**src/rtl/ascii_pkg.sv**
```systemverilog
// ascii_pkg: definitions shared between the register dump sequencer and the core.
//   dump_state_t : sequencer FSM states
//   TXT_ATTR     : attribute bits appended below every character written to the text buffer
//   hex_to_ascii : 4-bit value -> ASCII '0'-'9' / 'A'-'F'
package ascii_pkg;

    localparam logic [23:0] TXT_ATTR     = 24'hFFFFFF;
    localparam logic [7:0]  ASCII_ZERO   = 8'h30;
    // 'A' - 10, so that nibble 10 lands on 'A'
    localparam logic [7:0]  ASCII_HEX_AF = 8'h37;

    typedef enum logic [2:0] {
        StIdle,
        StAddr,
        StCapture,
        StEmit,
        StFinish
    } dump_state_t;

    function automatic logic [7:0] hex_to_ascii(input logic [3:0] nibble);
        if (nibble < 4'd10) begin
            return ASCII_ZERO + {4'h0, nibble};
        end
        return ASCII_HEX_AF + {4'h0, nibble};
    endfunction

endpackage

```
**src/rtl/hex_nibble_ascii.sv**
```systemverilog
// hex_nibble_ascii: combinational 4-bit -> 8-bit ASCII hex digit encoder.
//   nibble : value 0-15
//   ascii  : '0'-'9' (0x30-0x39) or 'A'-'F' (0x41-0x46)
module hex_nibble_ascii
    import ascii_pkg::*;
(
    input  logic [3:0] nibble,
    output logic [7:0] ascii
);

    assign ascii = hex_to_ascii(nibble);

endmodule

```
**src/rtl/reg_dump_sequencer.sv**
```systemverilog
// reg_dump_sequencer: walks all architectural registers through the register file debug
// port and prints each as 8 hex characters on its own text row, while sharing the single
// text-buffer write port with CPU stores.
//   clk, rst                 : system clock, asynchronous active-high reset
//   start                    : begin a dump (only honoured while idle)
//   busy, done               : dump in progress / one-cycle completion pulse
//   dbg_reg_addr/dbg_reg_data: register file debug read port
//   cpu_req/addr/data, cpu_gnt: CPU text write request and same-cycle grant
//   txt_we/addr/data         : registered write port to the text buffer
module reg_dump_sequencer
    import ascii_pkg::*;
#(
    parameter int unsigned WORD_SIZE = 32,
    parameter int unsigned NUM_REGS  = 32,
    parameter int unsigned COLS      = 80,
    parameter int unsigned ADDR_W    = 13,
    parameter int unsigned STALL_MAX = 4
) (
    input  logic                 clk,
    input  logic                 rst,
    input  logic                 start,
    output logic                 busy,
    output logic                 done,
    output logic [4:0]           dbg_reg_addr,
    input  logic [WORD_SIZE-1:0] dbg_reg_data,
    input  logic                 cpu_req,
    input  logic [ADDR_W-1:0]    cpu_addr,
    input  logic [WORD_SIZE-1:0] cpu_data,
    output logic                 cpu_gnt,
    output logic                 txt_we,
    output logic [ADDR_W-1:0]    txt_addr,
    output logic [WORD_SIZE-1:0] txt_data
);

    localparam int unsigned STALL_W = $clog2(STALL_MAX + 1);
    localparam int unsigned IDX_W   = $clog2(WORD_SIZE);

    dump_state_t            state;
    logic [4:0]             reg_idx;
    logic [2:0]             col;
    logic [WORD_SIZE-1:0]   shadow;
    logic [STALL_W-1:0]     stall_cnt;

    logic                   in_emit;
    logic                   forced_slot;
    logic                   dump_issue;
    logic [IDX_W-1:0]       nib_lsb;
    logic [3:0]             nibble;
    logic [7:0]             ascii;
    logic [ADDR_W-1:0]      dump_addr;

    // CPU owns the port unless the dump has been starved STALL_MAX times in a row.
    assign in_emit     = (state == StEmit);
    assign forced_slot = in_emit && (stall_cnt == STALL_W'(STALL_MAX));
    assign cpu_gnt     = cpu_req & ~forced_slot;
    assign dump_issue  = in_emit & ~cpu_gnt;

    // Most significant nibble first.
    assign nib_lsb   = IDX_W'(WORD_SIZE - 4) - IDX_W'({col, 2'b00});
    assign nibble    = shadow[nib_lsb +: 4];
    assign dump_addr = ADDR_W'(reg_idx) * ADDR_W'(COLS) + ADDR_W'(col);

    hex_nibble_ascii u_hex_nibble_ascii (
        .nibble (nibble),
        .ascii  (ascii)
    );

    always_ff @(posedge clk or posedge rst) begin
        if (rst) begin
            state        <= StIdle;
            reg_idx      <= '0;
            col          <= '0;
            shadow       <= '0;
            stall_cnt    <= '0;
            busy         <= 1'b0;
            done         <= 1'b0;
            dbg_reg_addr <= '0;
        end else begin
            done <= 1'b0;
            unique case (state)
                StIdle: begin
                    if (start) begin
                        state        <= StAddr;
                        reg_idx      <= '0;
                        dbg_reg_addr <= '0;
                        busy         <= 1'b1;
                    end
                end
                // dbg_reg_addr was loaded on entry, giving the register file a full cycle.
                StAddr: begin
                    state <= StCapture;
                end
                StCapture: begin
                    shadow <= dbg_reg_data;
                    col    <= '0;
                    state  <= StEmit;
                end
                StEmit: begin
                    if (dump_issue) begin
                        stall_cnt <= '0;
                        if (col == 3'd7) begin
                            if (reg_idx == 5'(NUM_REGS - 1)) begin
                                state <= StFinish;
                                done  <= 1'b1;
                            end else begin
                                reg_idx      <= reg_idx + 5'd1;
                                dbg_reg_addr <= reg_idx + 5'd1;
                                state        <= StAddr;
                            end
                        end else begin
                            col <= col + 3'd1;
                        end
                    end else begin
                        stall_cnt <= stall_cnt + 1'b1;
                    end
                end
                StFinish: begin
                    state <= StIdle;
                    busy  <= 1'b0;
                end
                default: begin
                    state <= StIdle;
                    busy  <= 1'b0;
                end
            endcase
        end
    end

    // Text-buffer write port; address/data hold their last value when idle.
    always_ff @(posedge clk or posedge rst) begin
        if (rst) begin
            txt_we   <= 1'b0;
            txt_addr <= '0;
            txt_data <= '0;
        end else begin
            txt_we <= cpu_gnt | dump_issue;
            if (cpu_gnt) begin
                txt_addr <= cpu_addr;
                txt_data <= cpu_data;
            end else if (dump_issue) begin
                txt_addr <= dump_addr;
                txt_data <= WORD_SIZE'({ascii, TXT_ATTR});
            end
        end
    end

endmodule

```
**config.mk**
```make
export PLATFORM = ihp-sg13g2
export DESIGN_NAME = reg_dump_sequencer
export DESIGN_NICKNAME = d
export VERILOG_FILES = /design/src/rtl/ascii_pkg.sv /design/src/rtl/hex_nibble_ascii.sv /design/src/rtl/reg_dump_sequencer.sv
export SDC_FILE = /design/constraint.sdc
export NUM_CORES = 1
export LEC_CHECK = 0
export BUFFER_PORTS_ARGS = -buffer_cell sg13g2_buf_4
export CORE_UTILIZATION = 40
export CTS_CLUSTER_SIZE = 6
export DETAILED_ROUTE_END_ITERATION = 12
export PLACE_DENSITY_LB_ADDON = 0.12
export SETUP_SLACK_MARGIN = 0.2
export SYNTH_ARGS = -nofsm -noshare
export SYNTH_HDL_FRONTEND = slang
export SYNTH_HIERARCHICAL = 1
export SYNTH_SLANG_ARGS = --single-unit
```
**constraint.sdc**
```tcl
create_clock -name clk -period 3 [get_ports clk]
set_clock_uncertainty 0.15 [all_clocks]
set_input_delay 0.6 -clock clk [delete_from_list [all_inputs] [get_ports clk]]
set_output_delay 0.6 -clock clk [all_outputs]
set_load 0.02 [all_outputs]
```
**ihp-sg13g2_excerpts/config.mk**
```make
# Some lines of ihp-sg13g2/config.mk
# The design's config.mk overrides what is set with ?=.
export DONT_USE_CELLS += \
sg13g2_lgcp_1 \
sg13g2_sighold \
sg13g2_slgcp_1 \
sg13g2_dfrbp_2
export IO_PLACER_V ?= Metal2
export IO_PLACER_H ?= Metal3
export MIN_ROUTING_LAYER    ?= Metal2
export MAX_ROUTING_LAYER    ?= Metal5
```
**ihp-sg13g2_excerpts/tech.lef**
```lef
# Some lines of ihp-sg13g2/lef/sg13g2_tech.lef
LAYER Metal2
  TYPE ROUTING ;
  DIRECTION VERTICAL ;
  PITCH 0.48 ;
  WIDTH 0.20 ;
END Metal2
LAYER Metal3
  TYPE ROUTING ;
  DIRECTION HORIZONTAL ;
  PITCH 0.42 ;
  WIDTH 0.20 ;
END Metal3
LAYER Metal4
  TYPE ROUTING ;
  DIRECTION VERTICAL ;
  PITCH 0.48 ;
  WIDTH 0.20 ;
END Metal4
LAYER Metal5
  TYPE ROUTING ;
  DIRECTION HORIZONTAL ;
  PITCH 0.42 ;
  WIDTH 0.20 ;
END Metal5
# Some lines of ihp-sg13g2/lef/sg13g2_stdcell.lef
SITE CoreSite
  CLASS CORE ;
  SIZE 0.48 BY 3.78 ;
END CoreSite
```
**ihp-sg13g2_excerpts/setRC.tcl**
```tcl
# Some lines of ihp-sg13g2/setRC.tcl
# Resistance in kohm and capacitance in pF, per um of wire. Final timing uses extracted values instead.
set_layer_rc -layer Metal2 -resistance 2.53519E-03 -capacitance 1.69121E-04
set_layer_rc -layer Metal3 -resistance 1.54329E-03 -capacitance 1.82832E-04
set_layer_rc -layer Metal4 -resistance 6.31424E-04 -capacitance 1.66454E-04
set_layer_rc -layer Metal5 -resistance 6.84051E-04 -capacitance 8.57431E-05
set_wire_rc -signal -resistance 2.07259E-03 -capacitance 1.73072E-04
set_wire_rc -clock -resistance 2.48603E-03 -capacitance 1.44812E-04
```
**ihp-sg13g2_excerpts/cells.lib**
```liberty
/* Excerpt of the cell library that the flow read, with its values unchanged. It holds, for a
   selection of cell families, the type with the most total area after synthesis (run 1). Some cells
   of the worst setup path after layout (run 1) are included. Some of that path's arcs have their
   delay table, with only the index points near the path's slews and loads. Everything else is left
   out. */
/* ihp-sg13g2/lib/sg13g2_stdcell_typ_1p20V_25C.lib */
library (sg13g2_stdcell_typ_1p20V_25C) {
  delay_model : table_lookup;
  capacitive_load_unit (1,pf);
  leakage_power_unit : "1pW";
  time_unit : "1ns";
  voltage_unit : "1V";
  nom_temperature : 25;
  nom_voltage : 1.2;
  operating_conditions (sg13g2_stdcell_typ_1p20V_25C) {
    process : 1;
    temperature : 25;
    voltage : 1.2;
  }
  lu_table_template (TIMING_DELAY_7x7ds1) {
    variable_1 : input_net_transition;
    variable_2 : total_output_net_capacitance;
  }
  cell (sg13g2_a22oi_1) {
    area : 10.8486;
    cell_leakage_power : 138.865;
    pin (Y) {
      direction : "output";
      function : "!((A1*A2)+(B1*B2))";
      max_capacitance : 0.3;
    }
    pin (A1) {
      direction : "input";
      capacitance : 0.00310361;
      rise_capacitance : 0.00308057;
      fall_capacitance : 0.00312665;
    }
    pin (A2) {
      direction : "input";
      capacitance : 0.00309569;
      rise_capacitance : 0.00314706;
      fall_capacitance : 0.00304433;
    }
    pin (B1) {
      direction : "input";
      capacitance : 0.00303787;
      rise_capacitance : 0.00317505;
      fall_capacitance : 0.0029007;
    }
    pin (B2) {
      direction : "input";
      capacitance : 0.00301539;
      rise_capacitance : 0.00307879;
      fall_capacitance : 0.002952;
    }
  }
  cell (sg13g2_buf_4) {
    area : 14.5152;
    pin (X) {
      direction : "output";
      function : "A";
      max_capacitance : 1.2;
      timing () {
        related_pin : "A";
        timing_sense : positive_unate;
        timing_type : combinational;
        cell_fall (TIMING_DELAY_7x7ds1) {
          index_1 ("0.0186, 0.0966");
          index_2 ("0.001, 0.0936");
          values ( \
            "0.0624446, 0.126646", \
            "0.0998451, 0.165055" \
          );
        }
      }
    }
    pin (A) {
      direction : "input";
      capacitance : 0.00370215;
      rise_capacitance : 0.0038592;
      fall_capacitance : 0.00354511;
    }
  }
  cell (sg13g2_dfrbpq_1) {
    area : 48.9888;
    cell_leakage_power : 510.516;
    pin (Q) {
      direction : "output";
      function : "IQ";
      max_capacitance : 0.3;
      timing () {
        related_pin : "CLK";
        timing_sense : non_unate;
        timing_type : rising_edge;
        cell_rise (TIMING_DELAY_7x7ds1) {
          index_1 ("0.0186, 0.0966");
          index_2 ("0.0234, 0.039, 0.0648");
          values ( \
            "0.221556, 0.264872, 0.336742", \
            "0.259702, 0.303134, 0.374646" \
          );
        }
      }
    }
    pin (CLK) {
      direction : "input";
      capacitance : 0.00276968;
      rise_capacitance : 0.00296935;
      fall_capacitance : 0.00253673;
    }
    pin (D) {
      direction : "input";
      capacitance : 0.00141962;
      rise_capacitance : 0.00140953;
      fall_capacitance : 0.00142972;
    }
    pin (RESET_B) {
      direction : "input";
      capacitance : 0.00508666;
      rise_capacitance : 0.00509659;
      fall_capacitance : 0.00507838;
    }
    ff (IQ,IQN) {
      clear : "RESET_B'";
      clocked_on : "CLK";
      next_state : "D";
    }
  }
  cell (sg13g2_inv_1) {
    area : 5.4432;
    cell_leakage_power : 63.0032;
    pin (Y) {
      direction : "output";
      function : "!(A)";
      max_capacitance : 0.3;
    }
    pin (A) {
      direction : "input";
      capacitance : 0.00286745;
      rise_capacitance : 0.0029192;
      fall_capacitance : 0.00281571;
    }
  }
  cell (sg13g2_inv_2) {
    area : 7.2576;
    pin (Y) {
      direction : "output";
      function : "!(A)";
      max_capacitance : 0.6;
      timing () {
        related_pin : "A";
        timing_sense : negative_unate;
        timing_type : combinational;
        cell_fall (TIMING_DELAY_7x7ds1) {
          index_1 ("0.0966, 0.174");
          index_2 ("0.001, 0.0468");
          values ( \
            "0.0342181, 0.117249", \
            "0.0429622, 0.15119" \
          );
        }
      }
    }
    pin (A) {
      direction : "input";
      capacitance : 0.00567488;
      rise_capacitance : 0.0057764;
      fall_capacitance : 0.00557335;
    }
  }
  cell (sg13g2_mux2_1) {
    area : 18.144;
    cell_leakage_power : 246.339;
    pin (X) {
      direction : "output";
      function : "(!S*A0)+(S*A1)";
      max_capacitance : 0.3;
    }
    pin (A0) {
      direction : "input";
      capacitance : 0.00278055;
      rise_capacitance : 0.00282301;
      fall_capacitance : 0.00273808;
    }
    pin (A1) {
      direction : "input";
      capacitance : 0.00288461;
      rise_capacitance : 0.0029269;
      fall_capacitance : 0.00284232;
    }
    pin (S) {
      direction : "input";
      capacitance : 0.00505031;
      rise_capacitance : 0.00509659;
      fall_capacitance : 0.00500403;
    }
  }
  cell (sg13g2_nand2b_2) {
    area : 14.5152;
    pin (Y) {
      direction : "output";
      function : "!(!A_N*B)";
      max_capacitance : 0.6;
      timing () {
        related_pin : "A_N";
        timing_sense : positive_unate;
        timing_type : combinational;
        cell_rise (TIMING_DELAY_7x7ds1) {
          index_1 ("0.0186, 0.0966, 0.174, 0.3294");
          index_2 ("0.001, 0.0468");
          values ( \
            "0.0679004, 0.13623", \
            "0.107314, 0.176272", \
            "0.133942, 0.204032", \
            "0.172589, 0.24539" \
          );
        }
      }
    }
    pin (A_N) {
      direction : "input";
      capacitance : 0.00219968;
      rise_capacitance : 0.00223209;
      fall_capacitance : 0.00216728;
    }
    pin (B) {
      direction : "input";
      capacitance : 0.00561566;
      rise_capacitance : 0.00570838;
      fall_capacitance : 0.00552294;
    }
  }
  cell (sg13g2_nor3_2) {
    area : 16.3296;
    pin (Y) {
      direction : "output";
      function : "!(A+B+C)";
      max_capacitance : 0.6;
      timing () {
        related_pin : "B";
        timing_sense : negative_unate;
        timing_type : combinational;
        cell_rise (TIMING_DELAY_7x7ds1) {
          index_1 ("0.174, 0.3294");
          index_2 ("0.001, 0.0468, 0.078");
          values ( \
            "0.103805, 0.324675, 0.46273", \
            "0.121817, 0.374676, 0.516109" \
          );
        }
      }
    }
    pin (A) {
      direction : "input";
      capacitance : 0.00575969;
      rise_capacitance : 0.00569391;
      fall_capacitance : 0.00582547;
    }
    pin (B) {
      direction : "input";
      capacitance : 0.0057518;
      rise_capacitance : 0.00575015;
      fall_capacitance : 0.00575344;
    }
    pin (C) {
      direction : "input";
      capacitance : 0.00557185;
      rise_capacitance : 0.00574315;
      fall_capacitance : 0.00540054;
    }
  }
  cell (sg13g2_o21ai_1) {
    area : 9.072;
    cell_leakage_power : 126.64;
    pin (Y) {
      direction : "output";
      function : "!((A1+A2)*B1)";
      max_capacitance : 0.3;
    }
    pin (A1) {
      direction : "input";
      capacitance : 0.00337155;
      rise_capacitance : 0.00346418;
      fall_capacitance : 0.00327892;
    }
    pin (A2) {
      direction : "input";
      capacitance : 0.0033406;
      rise_capacitance : 0.00352754;
      fall_capacitance : 0.00315366;
    }
    pin (B1) {
      direction : "input";
      capacitance : 0.00320963;
      rise_capacitance : 0.00329962;
      fall_capacitance : 0.00311964;
    }
  }
}
```
Yosys cells after proc, flatten, opt, wreduce, memory -nomap -nowiden --
Cells that the tools add are included.
Word-level totals: flip-flop bits (word level) 94, bits of input ports 81, output and inout bits 54, word-level logic and storage cells 74
Operators by class: add/sub/neg operators 7, multipliers 1, $lt $le $gt $ge 1, eq/ne operators 11, shifts and indexed selects 1, multiplexer cells 27, bitwise gates (word level) 6, reductions and logical operators 10
Operators with widths (count):
- 2-to-1 mux 32 bit | 2
- indexed part select 32 x 6 -> 4 bit | 1
- 2-to-1 mux 13 bit | 2
- 2-to-1 mux 3 bit | 7
- 2-to-1 mux 5 bit | 4
- 2-to-1 mux 8 bit | 2
- adder 6 x 4 -> 7 bit (first input constant) | 2
- adder 12 x 3 -> 13 bit | 1
- case mux 3 bit (4 select lines) | 1
- case mux 5 bit (2 select lines) | 1
- multiplier 5 x 3 -> 8 bit (second input constant) | 1
- adder 3 x 1 -> 3 bit (second input constant) | 2
- equality test 3 x 2 -> 1 bit (second input constant) | 2
- equality test 3 bit (second input constant) | 2
- 2-to-1 mux 1 bit | 6
- != test 2 bit (second input constant) | 3
- case mux 3 bit (2 select lines) | 1
- AND reduction 3 bit | 2
- nonzero test 2 bit | 3
- adder 5 x 1 -> 5 bit (second input constant) | 1
- equality test 5 bit (second input constant) | 1
- AND reduction 5 bit | 1
- subtractor 5 bit (first input constant) | 1
- less-than comparator 4 bit (second input constant) | 1
- 10 further kinds | 14

Longest topological paths before layout --
Gate-level depths: netlist (run 1).
depth after elaboration 8, mapped depth 9, depth with buffers taken out 7

By module --
Netlist (run 1), hierarchy kept.
Modules (own cells, without submodules):
- reg_dump_sequencer | instances 1, cells each 408, area each 7956.4 µm², sequential area each 4604.9 µm²
- hex_nibble_ascii | instances 1, cells each 13, area each 121.6 µm², sequential area each 0.0 µm²

Worst setup path after synthesis (run 1) --
Ideal clock, no wire load.
kind register to output, start point reg state[0], end point out cpu_gnt, data arrival time 1.039 ns, required time 2.250 ns, setup slack 1.211 ns, cell stages (with the launch flop) 8, buffers on the path 3, path through dfrbpq_1 > nand3b_1 > buf_4 > nor3_2 > nand2b_2 > inv_2 > buf_8 > buf_4
On the way: longest elaborated chain between the ends 4
RTL lines:
- from (decl) | RTL line reg_dump_sequencer.sv:38 | dump_state_t state;
- from (signal assigned) | RTL line reg_dump_sequencer.sv:70 | state <= StIdle;
- from (signal assigned) | RTL line reg_dump_sequencer.sv:83 | state <= StAddr;
- from (signal assigned) | RTL line reg_dump_sequencer.sv:91 | state <= StCapture;
- equality test 3 x 2 -> 1 bit | RTL line reg_dump_sequencer.sv:53 | assign in_emit = (state == StEmit);
- logical AND 1 bit | RTL line reg_dump_sequencer.sv:54 | assign forced_slot = in_emit && (stall_cnt == STALL_W'(STALL_MAX));
- NOT 1 bit | RTL line reg_dump_sequencer.sv:55 | assign cpu_gnt = cpu_req & ~forced_slot;
- bitwise AND 1 bit | RTL line reg_dump_sequencer.sv:55
- to (decl) | RTL line reg_dump_sequencer.sv:29 | output logic cpu_gnt,
No other way between the ends.

Worst setup path in the final report (run 1) --
Same ends and word-level chain as after synthesis.

Use of the excerpt's cells after synthesis (run 1) --
Cells by type:
- dfrbpq_1 | count 94, area of all instances 4604.9 µm²
- mux2_1 | count 45, area of all instances 816.5 µm²
- a22oi_1 | count 40, area of all instances 433.9 µm²
- inv_1 | count 67, area of all instances 364.7 µm²
- o21ai_1 | count 28, area of all instances 254.0 µm²
- buf_4 | count 2, area of all instances 29.0 µm²
- nor3_2 | count 1, area of all instances 16.3 µm²
- nand2b_2 | count 1, area of all instances 14.5 µm²
- inv_2 | count 1, area of all instances 7.3 µm²
- types not in the excerpt (24) | count 142, area of all instances 1536.8 µm²
- total | count 421, area of all instances 8078.0 µm²

Slew, load and delay along the final worst setup path (run 1) --
Extracted parasitics: loads include the wires, and delays are computed at the effective capacitance, not at the whole load.
Launch: kind register to output, clock arrival at the launching flip-flop 0.2917 ns
Arc by arc:
- dfrbpq_1 | timing arc CLK->Q, edge in and out rise->rise, wire delay to the input 0.0000 ns, input slew 0.0281 ns, fanout 7, load capacitance 0.0283 pF, arc delay 0.2397 ns
- nand3b_1 | timing arc C->Y, edge in and out rise->fall, wire delay to the input 0.0002 ns, input slew 0.1204 ns, fanout 4, load capacitance 0.0240 pF, arc delay 0.2380 ns
- nor3_2 | timing arc B->Y, edge in and out fall->rise, wire delay to the input 0.0005 ns, input slew 0.2180 ns, fanout 3, load capacitance 0.0105 pF, arc delay 0.1567 ns
- nand2b_2 | timing arc A_N->Y, edge in and out rise->rise, wire delay to the input 0.0001 ns, input slew 0.1186 ns, fanout 7, load capacitance 0.0459 pF, arc delay 0.1825 ns
- inv_2 | timing arc A->Y, edge in and out rise->fall, wire delay to the input 0.0006 ns, input slew 0.1072 ns, fanout 7, load capacitance 0.0269 pF, arc delay 0.0840 ns
- buf_4 | timing arc A->X, edge in and out fall->fall, wire delay to the input 0.0005 ns, input slew 0.0646 ns, fanout 1, load capacitance 0.0333 pF, arc delay 0.1066 ns
At the end point: data arrival time 1.3022 ns, required time 2.2500 ns, setup slack 0.9478 ns

==> results of run 1 <==
logic make-up after synthesis:
family	share of synthesized area, %
AOI/OAI and AO/OA	11.19
xor gates and xnor gates	0.8984
buffers and inverters	7.480
DFF	57.01
muxes	14.13
other	0.08984
and+or+nand+nor	9.209
layer usage:
| layer | vias to the layer above | part of all wire (%) |
|---|---|---|
| Metal5 | - | 0 |
| Metal4 | 0 | 1.3 |
| Metal3 | 35 | 48 |
| Metal2 | 1616 | 51 |
| Metal1 | 1860 | - |
layout make-up:
class	instances	area, um^2
clock buffers	17	749.3
clock inverters	2	10.89
fillers	1080	8952
inverters	68	372.0
multi-input cells	233	2863
flip-flops and latches	94	4605
tie cells	1	7.258
repair buffers	175	2244
synthesized netlist by cell type, drive strengths merged:
cell	instances	share of area, %
or4	1	0.18
buf	25	2.9
nor2b	7	0.79
nand3	9	1.0
a22oi	40	5.4
nand2	30	2.7
nand3b	1	0.16
o21ai	28	3.1
and4	1	0.18
or2	1	0.11
nand2b	3	0.40
inv	68	4.6
mux4	8	3.8
a21o	6	0.94
tielo	1	0.090
and2	4	0.45
a21oi	9	1.0
dfrbpq	94	57
nor2	17	1.5
xor2	1	0.18
nor3	9	1.1
and3	3	0.47
a221oi	4	0.72
mux2	46	10
xnor2	4	0.72
nand4	1	0.13
metrics by stage:
stage               worst slack (ns)  util, %  instances  total power, mW
finish                        0.9478    54.80        590            5.415
global placement               1.061    50.96        571            4.261
detailed placement            0.9955    50.96        571            4.281
CTS                           0.9146    54.80        590            5.458
global route                  0.8156    54.80        590            5.677
floorplan                     0.4206        -        421            3.700
worst min-delay path: cells and delay by family, from the launching register on:
family | cells | cell delay (ns)
compound gates | 1 | 0.04
buf+inv | 1 | 0.03
flops | 1 | 0.18
state kept, by name, indices dropped and copies added (netlist names):
register   cells
shadow        32
txt_we         1
reg_idx        5
col            3
stall_cnt      3
txt_addr      13
txt_data      32
state          3
busy           1
done           1
power by group:
part | internal, mW | total, mW | switching, mW
Clock | 0.799 | 1.17 | 0.366
Combinational | 0.923 | 1.71 | 0.784
Sequential | 2.32 | 2.54 | 0.220
Total | 4.04 | 5.41 | 1.37
worst paths after layout:
path	to	slack, ns
max	cpu_gnt	0.95
min	txt_data[23]	0.14
max reg2reg	txt_data[24]	0.98
min reg2reg	txt_data[23]	0.14
max in group asynchronous	shadow[10]	1.47
min in group asynchronous	txt_data[0]	0.50
cells in the final DEF, fill, tap and decap left out:
master,count
nand3_1,9
nor2_1,17
buf_2,1
and2_1,4
dfrbpq_1,94
buf_8,1
xor2_1,1
and4_1,1
nor3_1,8
buf_4,134
or4_1,1
a21o_1,6
nand2b_2,1
mux2_2,1
inv_1,69
or2_1,1
tielo,1
mux4_1,8
mux2_1,45
and3_1,3
nor3_2,1
buf_1,40
o21ai_1,28
a21oi_1,9
a22oi_1,40
inv_2,1
buf_16,16
a221oi_1,4
nand2_1,30
nor2b_1,7
nand4_1,1
nand2b_1,2
xnor2_1,4
nand3b_1,1
==> summary.txt, run 1 <==
Drt
  • Metal2 Routed Length: approximately 8600 um
  • Routed wl Metal3: 7988 um
  • DR DRC count: 0
  • Post-Route WL: roughly 17,000 um
  • Pre-antenna DRT Iters: 4
  • WL/cell: between 20 and 30 um
  • Metal4 wire len: about 220 um
  • 1st-iter DRT viols: 171
  • Vias post-DR: roughly 3,500
  • Antenna-violating nets left: 0
  • Vias per cell: slightly below 6

Setup path
  • Crit Path Category: register to primary output
  • Critical path's largest stage delay: between 0.2 and 0.25 ns
  • Worst Path Buf+Inv: 2
  • Worst Setup SP: state[0]
  • WP depth: 5
  • Crit-path slowest cell: dfrbpq_1
  • Worst Reg-to-Reg Cells: 8
  • Largest delay contributor family on the critical path: simple AND/OR/NAND/NOR gates
  • Critical Path RT: around 2.3 ns
  • CP endpoint kind: primary output
  • Crit path launch type: register
  • Worst EP arrival: around 1.3 ns
  • Critical path fanouts, max: 7
  • Crit Reg-Reg Startpoint: col[0]
  • Critical-path cell list: nand3b_1 > nor3_2 > nand2b_2 > inv_2 > buf_4

Die
  • Cell Rows: 37
  • DIE AREA: ~0.031 mm^2
  • Tap Cells: 0
  • Core Footprint: approximately 0.020 mm^2
  • IO Count: roughly 140
  • Die W: 177.1 um
  • Initial Util: about two fifths
  • Die H: 177.1 um

Timing
  • Max Slew Vio Count: 0
  • Minimum clock period: 2.052 ns
  • Setup-failing EPs final: 0
  • Max-fanout violation count: 1
  • Max Clk Rate: a little under 500 MHz
  • Final Hold Viols: 0
  • Final worst-path cycle share: 68.41%
  • Worst Hold Slack: approximately 0.14 ns
  • RSZ-0062 raised after global routing: false
  • Slew @ Worst Pin: between 0.3 and 0.4 ns
  • Setup_tns: 0 ns
  • Slew headroom: a little under nine tenths

GRT
  • Largest net degree at the start of global routing: 17
  • Grt Metal3 use: around 12%
  • Antenna violations before repair: 0
  • Vias in the first global route: 3,872
  • GRT Metal2 Usage: 17.70%
  • Grt ovf: 0
  • GRT Total Usage: under 10%
  • Metal4 Usage GRT: 0.07223%
  • Most used routing layer: Metal2
  • Global-route wire length before repair: between 20,000 and 30,000 um

Clock network
  • Post-CTS sizing: 0
  • Root buf cell: buf_8
  • Clock tree sinks: 94
  • Hold_buf cts: 0
  • Clock transition at the registers of the reported paths: ~0.03 ns
  • TritonCTS Buffers: 17
  • CTS HTree Levels: 4
  • Clock Latency Late Sink: around 0.29 ns
  • Clock buffer depth: 2
  • CTS tree: done
  • Post-CTS setup buffers: 0

Place
  • # port buffers: 134
  • Placed Area: ~0.010 mm^2
  • GP Congestion: 0.5075
  • Hpwl dp: around 14,000 um

Logic synthesis
  • Mapped Area: between 0.008 and 0.009 mm^2
  • Syn nets: 502
  • Register bit total from synthesis: 94
  • Mapped Cells: 421
  • Synth Warn #: 4
  • Register area share after synthesis: 57.01%
  • Distinct cells, synth: 33
  • Syn avg cell area: 19.19 um^2

Final layout
  • Share of cells above drive strength 1: 26.44%
  • Nets: between 600 and 700
  • Cell area after layout: 0.01085 mm^2
  • Area Growth Syn to Fin: 34.31%
  • # diodes: 0

Job
  • Max Cap Viol: 0

Pwr
  • Leak: 640.7 nW
  • Power Density: between 400 and 500 mW/mm^2
  • Worst IR Drop VDD: 0.01686 V

Hold path
  • Hold Path Class: register to register
  • Worst Hold Launch: txt_data[23]
  • Hold Path Stages: 2

Status
  • Outcome: finished, violations left
  • Failing checks: max-fanout violations
Note: power is estimated with default switching activity, not from simulation.
==> inputs of run 2 (changes only) <==
==> constraint.sdc (replaced) <==
create_clock -name clk -period 1.81 [get_ports clk]
set_clock_uncertainty 0.15 [all_clocks]
set_input_delay 0.362 -clock clk [delete_from_list [all_inputs] [get_ports clk]]
set_output_delay 0.362 -clock clk [all_outputs]
set_load 0.02 [all_outputs]
==> run 2 against run 1 <==
Effect of this change:
- the flow still finishes with violations (max-fanout violations)
- non-clock buffer count increased by 24
- critical path depth unchanged
- cell area increased by 2.4%
- global-route usage increased by 0.17 points
- sequential cell count unchanged
- die area unchanged
- first-iteration DRC count increased by 4.1%
- setup slack got worse by 0.67 ns
==> summary.txt, run 2 (synthesis gave the netlist of run 1 again) <==
Status
  • Failing checks: max-fanout violations (unchanged)
  • Outcome: finished, violations left (unchanged)

Timing
  • RSZ-0062 raised after global routing: true (was false)
  • Slew headroom: 83.11% (was 86.03%)
  • Setup-failing EPs final: 0 (unchanged)
  • Max Clk Rate: ~650 MHz
  • Max-fanout violation count: 1 (unchanged)
  • Final Hold Viols: 0 (unchanged)
  • Minimum clock period: 1.535 ns
  • Final worst-path cycle share: between 80% and 90%
  • Slew @ Worst Pin: 0.4234 ns (was 0.3503 ns)
  • Max Slew Vio Count: 0 (unchanged)
  • Setup_tns: 0 ns (unchanged)
  • Setup ws final: 0.2751 ns (was 0.9478 ns)

Drt
  • DR DRC count: 0 (unchanged)
  • Metal4 wire len: 134 um (was 219 um)
  • Antenna-violating nets left: 0 (unchanged)
  • Vias post-DR: 3,544 (was 3,511)
  • Routed wl Metal3: 7931 um (was 7988 um)
  • Pre-antenna DRT Iters: 4 (unchanged)
  • Post-Route WL: 17,270 um (was 16,760 um)
  • 1st-iter DRT viols: 178 (was 171)
  • Vias per cell: 5.772 (was 5.951)
  • WL/cell: 28.13 um (was 28.41 um)
  • Metal2 Routed Length: 9205 um (was 8553 um)

Hold path
  • Hold Path Class: input pin to register (was register to register)
  • Hold Path Stages: 3 (was 2)
  • Worst Hold Launch: cpu_data[0] (was txt_data[23])

Clock network
  • Clock buffer depth: 2 (unchanged)
  • Root buf cell: buf_8 (unchanged)
  • Clock Latency Late Sink: 0.29 ns (about the same)
  • TritonCTS Buffers: 17 (unchanged)
  • Clock tree sinks: 94 (unchanged)
  • CTS tree: done (unchanged)
  • CTS HTree Levels: 4 (unchanged)
  • Clock transition at the registers of the reported paths: 0.03 ns (about the same)
  • Hold_buf cts: 0 (unchanged)

Final layout
  • Area occupied by multi-input gates: 0.002869 mm^2 (was 0.002863 mm^2)
  • Share of cells above drive strength 1: 28.34% (was 26.44%)
  • Layout fillers: 1,046 (was 1,080)
  • Largest regs: shadow x32, txt_data x32, txt_addr x13 (unchanged)
  • # diodes: 0 (unchanged)
  • Most common cell after layout, fill and taps aside: buf_4 (unchanged)
  • Commonest cells after routing, fill and taps aside: buf_4, dfrbpq_1, inv_1 (unchanged)
  • Non-Filler Instances: 614 (was 590)
  • FF+latch area: 0.004612 mm^2 (was 0.004605 mm^2)
  • Nets: 695 (was 671)
  • Area Growth Syn to Fin: 37.57% (was 34.31%)

Die
  • Core Footprint: 0.01980 mm^2 (unchanged)
  • Initial Util: 40.80% (unchanged)
  • Die H: 177.1 um (unchanged)
  • DIE AREA: 0.03137 mm^2 (unchanged)
  • Cell Rows: 37 (unchanged)
  • Die W: 177.1 um (unchanged)
  • Tap Cells: 0 (unchanged)
  • IO Count: 135 (unchanged)

GRT
  • Vias in the first global route: 3,819 (was 3,872)
  • Global-route wire length before repair: 26,540 um (was 25,900 um)
  • GRT Total Usage: 7.493% (was 7.319%)
  • Largest net degree at the start of global routing: 17 (unchanged)
  • Grt ovf: 0 (unchanged)
  • Antenna violations before repair: 0 (unchanged)

Setup path
  • Worst Reg-to-Reg Cells: 9 (was 8)
  • Worst EP arrival: 1.02 ns (was 1.30 ns)
  • Largest delay contributor family on the critical path: simple AND/OR/NAND/NOR gates (unchanged)
  • Worst Setup SP: state[2] (was state[0])
  • Critical path fanouts, max: 6 (was 7)
  • WP depth: 5 (unchanged)
  • Crit Reg-Reg Startpoint: col[0] (unchanged)
  • Worst Path Buf+Inv: 2 (unchanged)
  • Crit path launch type: register (unchanged)
  • Crit-path slowest cell: dfrbpq_2 (was dfrbpq_1)
  • Critical-path cell list: nand3b_1 > nor3_2 > nand2b_2 > inv_4 > buf_8 (was nand3b_1 > nor3_2 > nand2b_2 > inv_2 > buf_4)
  • Critical Path RT: 1.30 ns (was 2.25 ns)
  • Critical path's largest stage delay: 0.20 ns (was 0.24 ns)
  • Crit Path Category: register to primary output (unchanged)
  • CP endpoint kind: primary output (unchanged)

Pwr
  • Leak: 635.4 nW (was 640.7 nW)
  • Worst IR Drop VDD: 0.01316 V (was 0.01686 V)
  • Sw Ratio: 25.38% (was 25.31%)
  • Clk pwr share: 21.4% (was 21.5%)
  • Power Density: 818.4 mW/mm^2 (was 499.0 mW/mm^2)
  • Sw Pwr: 2.309 mW (was 1.370 mW)
  • Gate power share: 32.4% (was 31.5%)
  • Int Power: 6.787 mW (was 4.044 mW)
  • Seq pwr share: 46.2% (was 46.9%)

Place
  • GP Congestion: 0.5020 (was 0.5075)
  • Hpwl dp: 13,870 um (was 13,750 um)
  • Dpl ws: 0.2005 ns (was 0.9955 ns)
  • # port buffers: 134 (unchanged)
  • DP Cell Count: 583 (was 571)

Job
  • Max Cap Viol: 0 (unchanged)
run 2: cell types whose count changed in the layout (fill, tap and decap cells not counted), sizes merged:
cell / change
buf: +24
run 2: path summary, 6_finish.rpt:
check / to / slack [ns]
max: cpu_gnt / 0.28
min: txt_data[0] / 0.1
max reg2reg: txt_data[30] / 0.30
max in group asynchronous: txt_addr[1] / 0.84
min in group asynchronous: txt_data[24] / 0.20
min reg2reg: busy / 0.13
run 2: power groups by stage:
stage / registers [mW] / clock network (mW) / logic, mW
6_report: 4.20 / 1.95 / 2.94
5_1_grt: 4.28 / 2.06 / 3.21
4_1_cts: 4.22 / 1.99 / 2.94
3_5_place_dp: 4.23 / 0 / 2.93
3_3_place_gp: 4.23 / 0 / 2.89
2_1_floorplan: 4.30 / 0 / 1.83
run 2: routing by layer:
layer,up-vias,share of wire (%),track usage (%)
Metal1,1899,-,-
Metal2,1607,53,18.33
Metal3,38,46,12.26
Metal4,0,0.78,0
Metal5,-,0,0
run 2: timing repair:
action | CTS | global route
setup endpoints to repair | 1 | 9
pin swaps | 2 | 2
setup buffers | 2 | 10
gates resized for setup | 3 | 6
run 2: per-stage QoR:
stage / hold WS (ns) / area [um^2] / power (mW) / util (%)
after CTS: 0.07760 / 11020 / 9.146 / 55.62
after floorplan: 0.1368 / 8089 / 6.128 / -
after global placement: 0.1252 / 10240 / 7.120 / 51.68
final: 0.09563 / 11120 / 9.097 / 56.12
after global routing: 0.07586 / 11120 / 9.551 / 56.12
after detailed placement: 0.1321 / 10240 / 7.154 / 51.68
run 2: area by class of cell:
type                            instances  area share (%)
Sequential cell                        94           41.50
Clock inverter                          2         0.09794
Clock buffer                           17           6.742
Timing Repair Buffer                  199           22.40
Inverter                               68           3.395
Tie cell                                1         0.06530
Multi-Input combinational cell        233           25.81
run 2: worst register-to-register path, stage by stage, from the launching register on:
cell      delay, ns
dfrbpq_2       0.22
buf_8          0.11
mux4_1         0.23
mux2_1         0.15
o21ai_1        0.15
buf_2          0.14
inv_1          0.05
mux2_1         0.11
nand2_1        0.04
nand2_1        0.05
==> inputs of run 3 (changes only) <==
==> constraint.sdc (replaced) <==
create_clock -name clk -period 1.56 [get_ports clk]
set_clock_uncertainty 0.15 [all_clocks]
set_input_delay 0.312 -clock clk [delete_from_list [all_inputs] [get_ports clk]]
set_output_delay 0.312 -clock clk [all_outputs]
set_load 0.02 [all_outputs]
==> run 3 against run 2 <==
Effect of this change:
- the flow still finishes with violations (max-fanout violations)
- combinational power grew 24%
- cell area grew 3.2%
- die area is the same
- setup slack lost 0.21 ns
- clock power grew 23%
- global-route usage shrank 0.082 points
- clock-buffer cell count grew 13
- register-to-register slack lost 0.24 ns
- cell count grew 3.1%
==> summary.txt, run 3 (synthesis gave the netlist of run 1 again) <==
Clock network
  • TritonCTS Buffers: 17 (unchanged)
  • CTS tree: done (unchanged)
  • Root buf cell: buf_8 (unchanged)
  • Hold_buf cts: 0 (unchanged)
  • Clock transition at the registers of the reported paths: 0.03 ns (about the same)
  • Clock buffer depth: 2 (unchanged)
  • Clock Latency Late Sink: 0.30 ns (was 0.29 ns)
  • CTS HTree Levels: 4 (unchanged)
  • Clock tree sinks: 94 (unchanged)

Timing
  • Max Clk Rate: about 670 MHz
  • Max Slew Vio Count: 0 (unchanged)
  • Setup-failing EPs final: 0 (unchanged)
  • Worst Hold Slack: 0.03488 ns (was 0.09563 ns)
  • Final Hold Viols: 0 (unchanged)
  • Final worst-path cycle share: a little over nine tenths
  • Minimum clock period: around 1.5 ns
  • Slew headroom: 90.65% (was 83.11%)
  • Max-fanout violation count: 1 (unchanged)
  • RSZ-0062 raised after global routing: true (unchanged)
  • Slew @ Worst Pin: 0.2345 ns (was 0.4234 ns)

Setup path
  • Largest delay contributor family on the critical path: multiplexers (was simple AND/OR/NAND/NOR gates)
  • Crit Path Category: register to register (was register to primary output)
  • Crit-path slowest cell: dfrbpq_2 (unchanged)
  • Critical-path cell list: buf_2 > mux4_1 > mux2_1 > nor2b_2 > mux2_2 > mux2_1 > nand2_1 > nand2_1 (was nand3b_1 > nor3_2 > nand2b_2 > inv_4 > buf_8)
  • Critical path's largest stage delay: 0.27 ns (was 0.20 ns)
  • Critical path fanouts, max: 7 (was 6)
  • CP endpoint kind: register (was primary output)
  • Worst EP arrival: 1.53 ns (was 1.02 ns)
  • Worst Reg-to-Reg Cells: 8 (was 9)
  • R2R Setup Slk: 0.06 ns (was 0.30 ns)
  • Worst Path Buf+Inv: 1 (was 2)
  • RR Endpoint: txt_data[25] (was txt_data[30])
  • Critical Path RT: 1.59 ns (was 1.30 ns)
  • Crit path launch type: register (unchanged)
  • Worst Setup SP: col[0] (was state[2])
  • Critical Path End: txt_data[25] (was cpu_gnt)
  • WP depth: 8 (was 5)
  • Crit Reg-Reg Startpoint: col[0] (unchanged)

Final layout
  • Layout fillers: 1,039 (was 1,046)
  • Area occupied by multi-input gates: 0.002892 mm^2 (was 0.002869 mm^2)
  • Largest regs: shadow x32, txt_data x32, txt_addr x13 (unchanged)
  • # diodes: 0 (unchanged)
  • Commonest cells after routing, fill and taps aside: buf_4, dfrbpq_1, inv_1 (unchanged)
  • Share of cells above drive strength 1: 32.07% (was 28.34%)
  • Final core utilization: 57.95% (was 56.12%)
  • Most common cell after layout, fill and taps aside: buf_4 (unchanged)
  • Area Growth Syn to Fin: 42.04% (was 37.57%)
  • Nets: 701 (was 695)
  • FF+latch area: 0.004612 mm^2 (unchanged)
  • Non-Filler Instances: 633 (was 614)

Hold path
  • Hold Path Class: input pin to register (unchanged)

Die
  • Die H: 177.1 um (unchanged)
  • Core Footprint: 0.01980 mm^2 (unchanged)
  • Tap Cells: 0 (unchanged)
  • IO Count: 135 (unchanged)
  • DIE AREA: 0.03137 mm^2 (unchanged)
  • Cell Rows: 37 (unchanged)
  • Die W: 177.1 um (unchanged)
  • Initial Util: 40.80% (unchanged)

Status
  • Failing checks: max-fanout violations (unchanged)
  • Outcome: finished, violations left (unchanged)

Drt
  • DR DRC count: 0 (unchanged)
  • 1st-iter DRT viols: 126 (was 178)
  • Pre-antenna DRT Iters: 4 (unchanged)
  • Vias per cell: 5.629 (was 5.772)
  • Vias post-DR: 3,563 (was 3,544)
  • Post-Route WL: 17,050 um (was 17,270 um)
  • WL/cell: 26.93 um (was 28.13 um)
  • Antenna-violating nets left: 0 (unchanged)

Pwr
  • Leak: 618.3 nW (was 635.4 nW)
  • Int Power: 8.168 mW (was 6.787 mW)
  • Gate power share: 33.3% (was 32.4%)
  • Sw Ratio: 25.20% (was 25.38%)
  • Clk pwr share: 21.9% (was 21.4%)
  • Sw Pwr: 2.752 mW (was 2.309 mW)
  • Power Density: 951.6 mW/mm^2 (was 818.4 mW/mm^2)
  • Worst IR Drop VDD: 0.02052 V (was 0.01316 V)
  • Seq pwr share: 44.8% (was 46.2%)

GRT
  • Antenna violations before repair: 0 (unchanged)
  • Global-route wire length before repair: 26,030 um (was 26,540 um)
  • GRT Total Usage: 7.411% (was 7.493%)
  • Vias in the first global route: 3,861 (was 3,819)
  • Largest net degree at the start of global routing: 17 (unchanged)
  • Grt ovf: 0 (unchanged)

Place
  • DP Cell Count: 584 (was 583)
  • # port buffers: 134 (unchanged)
  • GP Congestion: 0.5233 (was 0.5020)
  • Hpwl dp: 13,350 um (was 13,870 um)

Job
  • Max Cap Viol: 0 (unchanged)
-- run 3: cell types whose count changed in the layout (fill, tap and decap cells not counted), moves of 2 or more --
cell     previous run  this run
buf_1              52        50
buf_16             16        18
buf_2               9        21
buf_4             135       137
buf_8               4         9
nand2_1            30        27
nand2_2             0         3
nor2_1             17        15
nor2_2              0         2
-- run 3: through the flow --
stage	setup WS, ns	TNS (ns)	cell area (um^2)	power, mW
floorplan	0.08743	0	8168	7.144
global placement	0.04500	0	10270	8.297
detailed placement	0.006278	0	10270	8.342
CTS	0.07199	0	11260	10.88
global route	-0.02112	-0.08009	11480	11.51
finish	0.06102	0	11480	10.92
-- run 3: what timing repair did --
item	4_1_cts	5_1_grt
setup buffers	12	5
pin swaps	3	7
setup endpoints to repair	50	56
gates resized for setup	12	28
-- run 3: power groups by stage --
| stage | Sequential (mW) | Clock [mW] | Combinational [mW] |
|---|---|---|---|
| after floorplan | 4.99 | 0 | 2.15 |
| after global placement | 4.96 | 0 | 3.34 |
| after detailed placement | 4.96 | 0 | 3.38 |
| after CTS | 4.91 | 2.43 | 3.54 |
| after global routing | 4.99 | 2.53 | 3.99 |
| final | 4.90 | 2.39 | 3.64 |
-- run 3: cell type report --
cell class              instances  area share [%]
clock buffers                  30           7.352
clock inverters                 2         0.09486
inverters                      68           3.336
multi-input cells             233           25.20
flip-flops and latches         94           40.19
tie cells                       1         0.06324
repair buffers                205           23.76
-- run 3: worst min-delay path by stage --
stage,start,endpoint,slack (ns),depth (start not counted)
floorplan,state[2],busy,0.11,1
global placement,txt_data[4],txt_data[4],0.13,2
detailed placement,txt_data[12],txt_data[12],0.13,2
CTS,cpu_data[15],txt_data[15],0.02,3
global route,dbg_reg_data[25],shadow[25],0.01,2
finish,cpu_data[15],txt_data[15],0.03,3
-- run 3: worst register-to-register path: cells and delay by family (launching register included) --
family | cells | stage delay [ns]
muxes | 4 | 0.67
buffers and inverters | 1 | 0.13
DFF | 1 | 0.27
and+or+nand+nor | 3 | 0.16
-- run 3: per-layer routing --
layer   GRT usage (%)  wire length, um
Metal4              0              189
Metal2          17.94             9025
Metal3          12.27             7831
Metal5              0                0
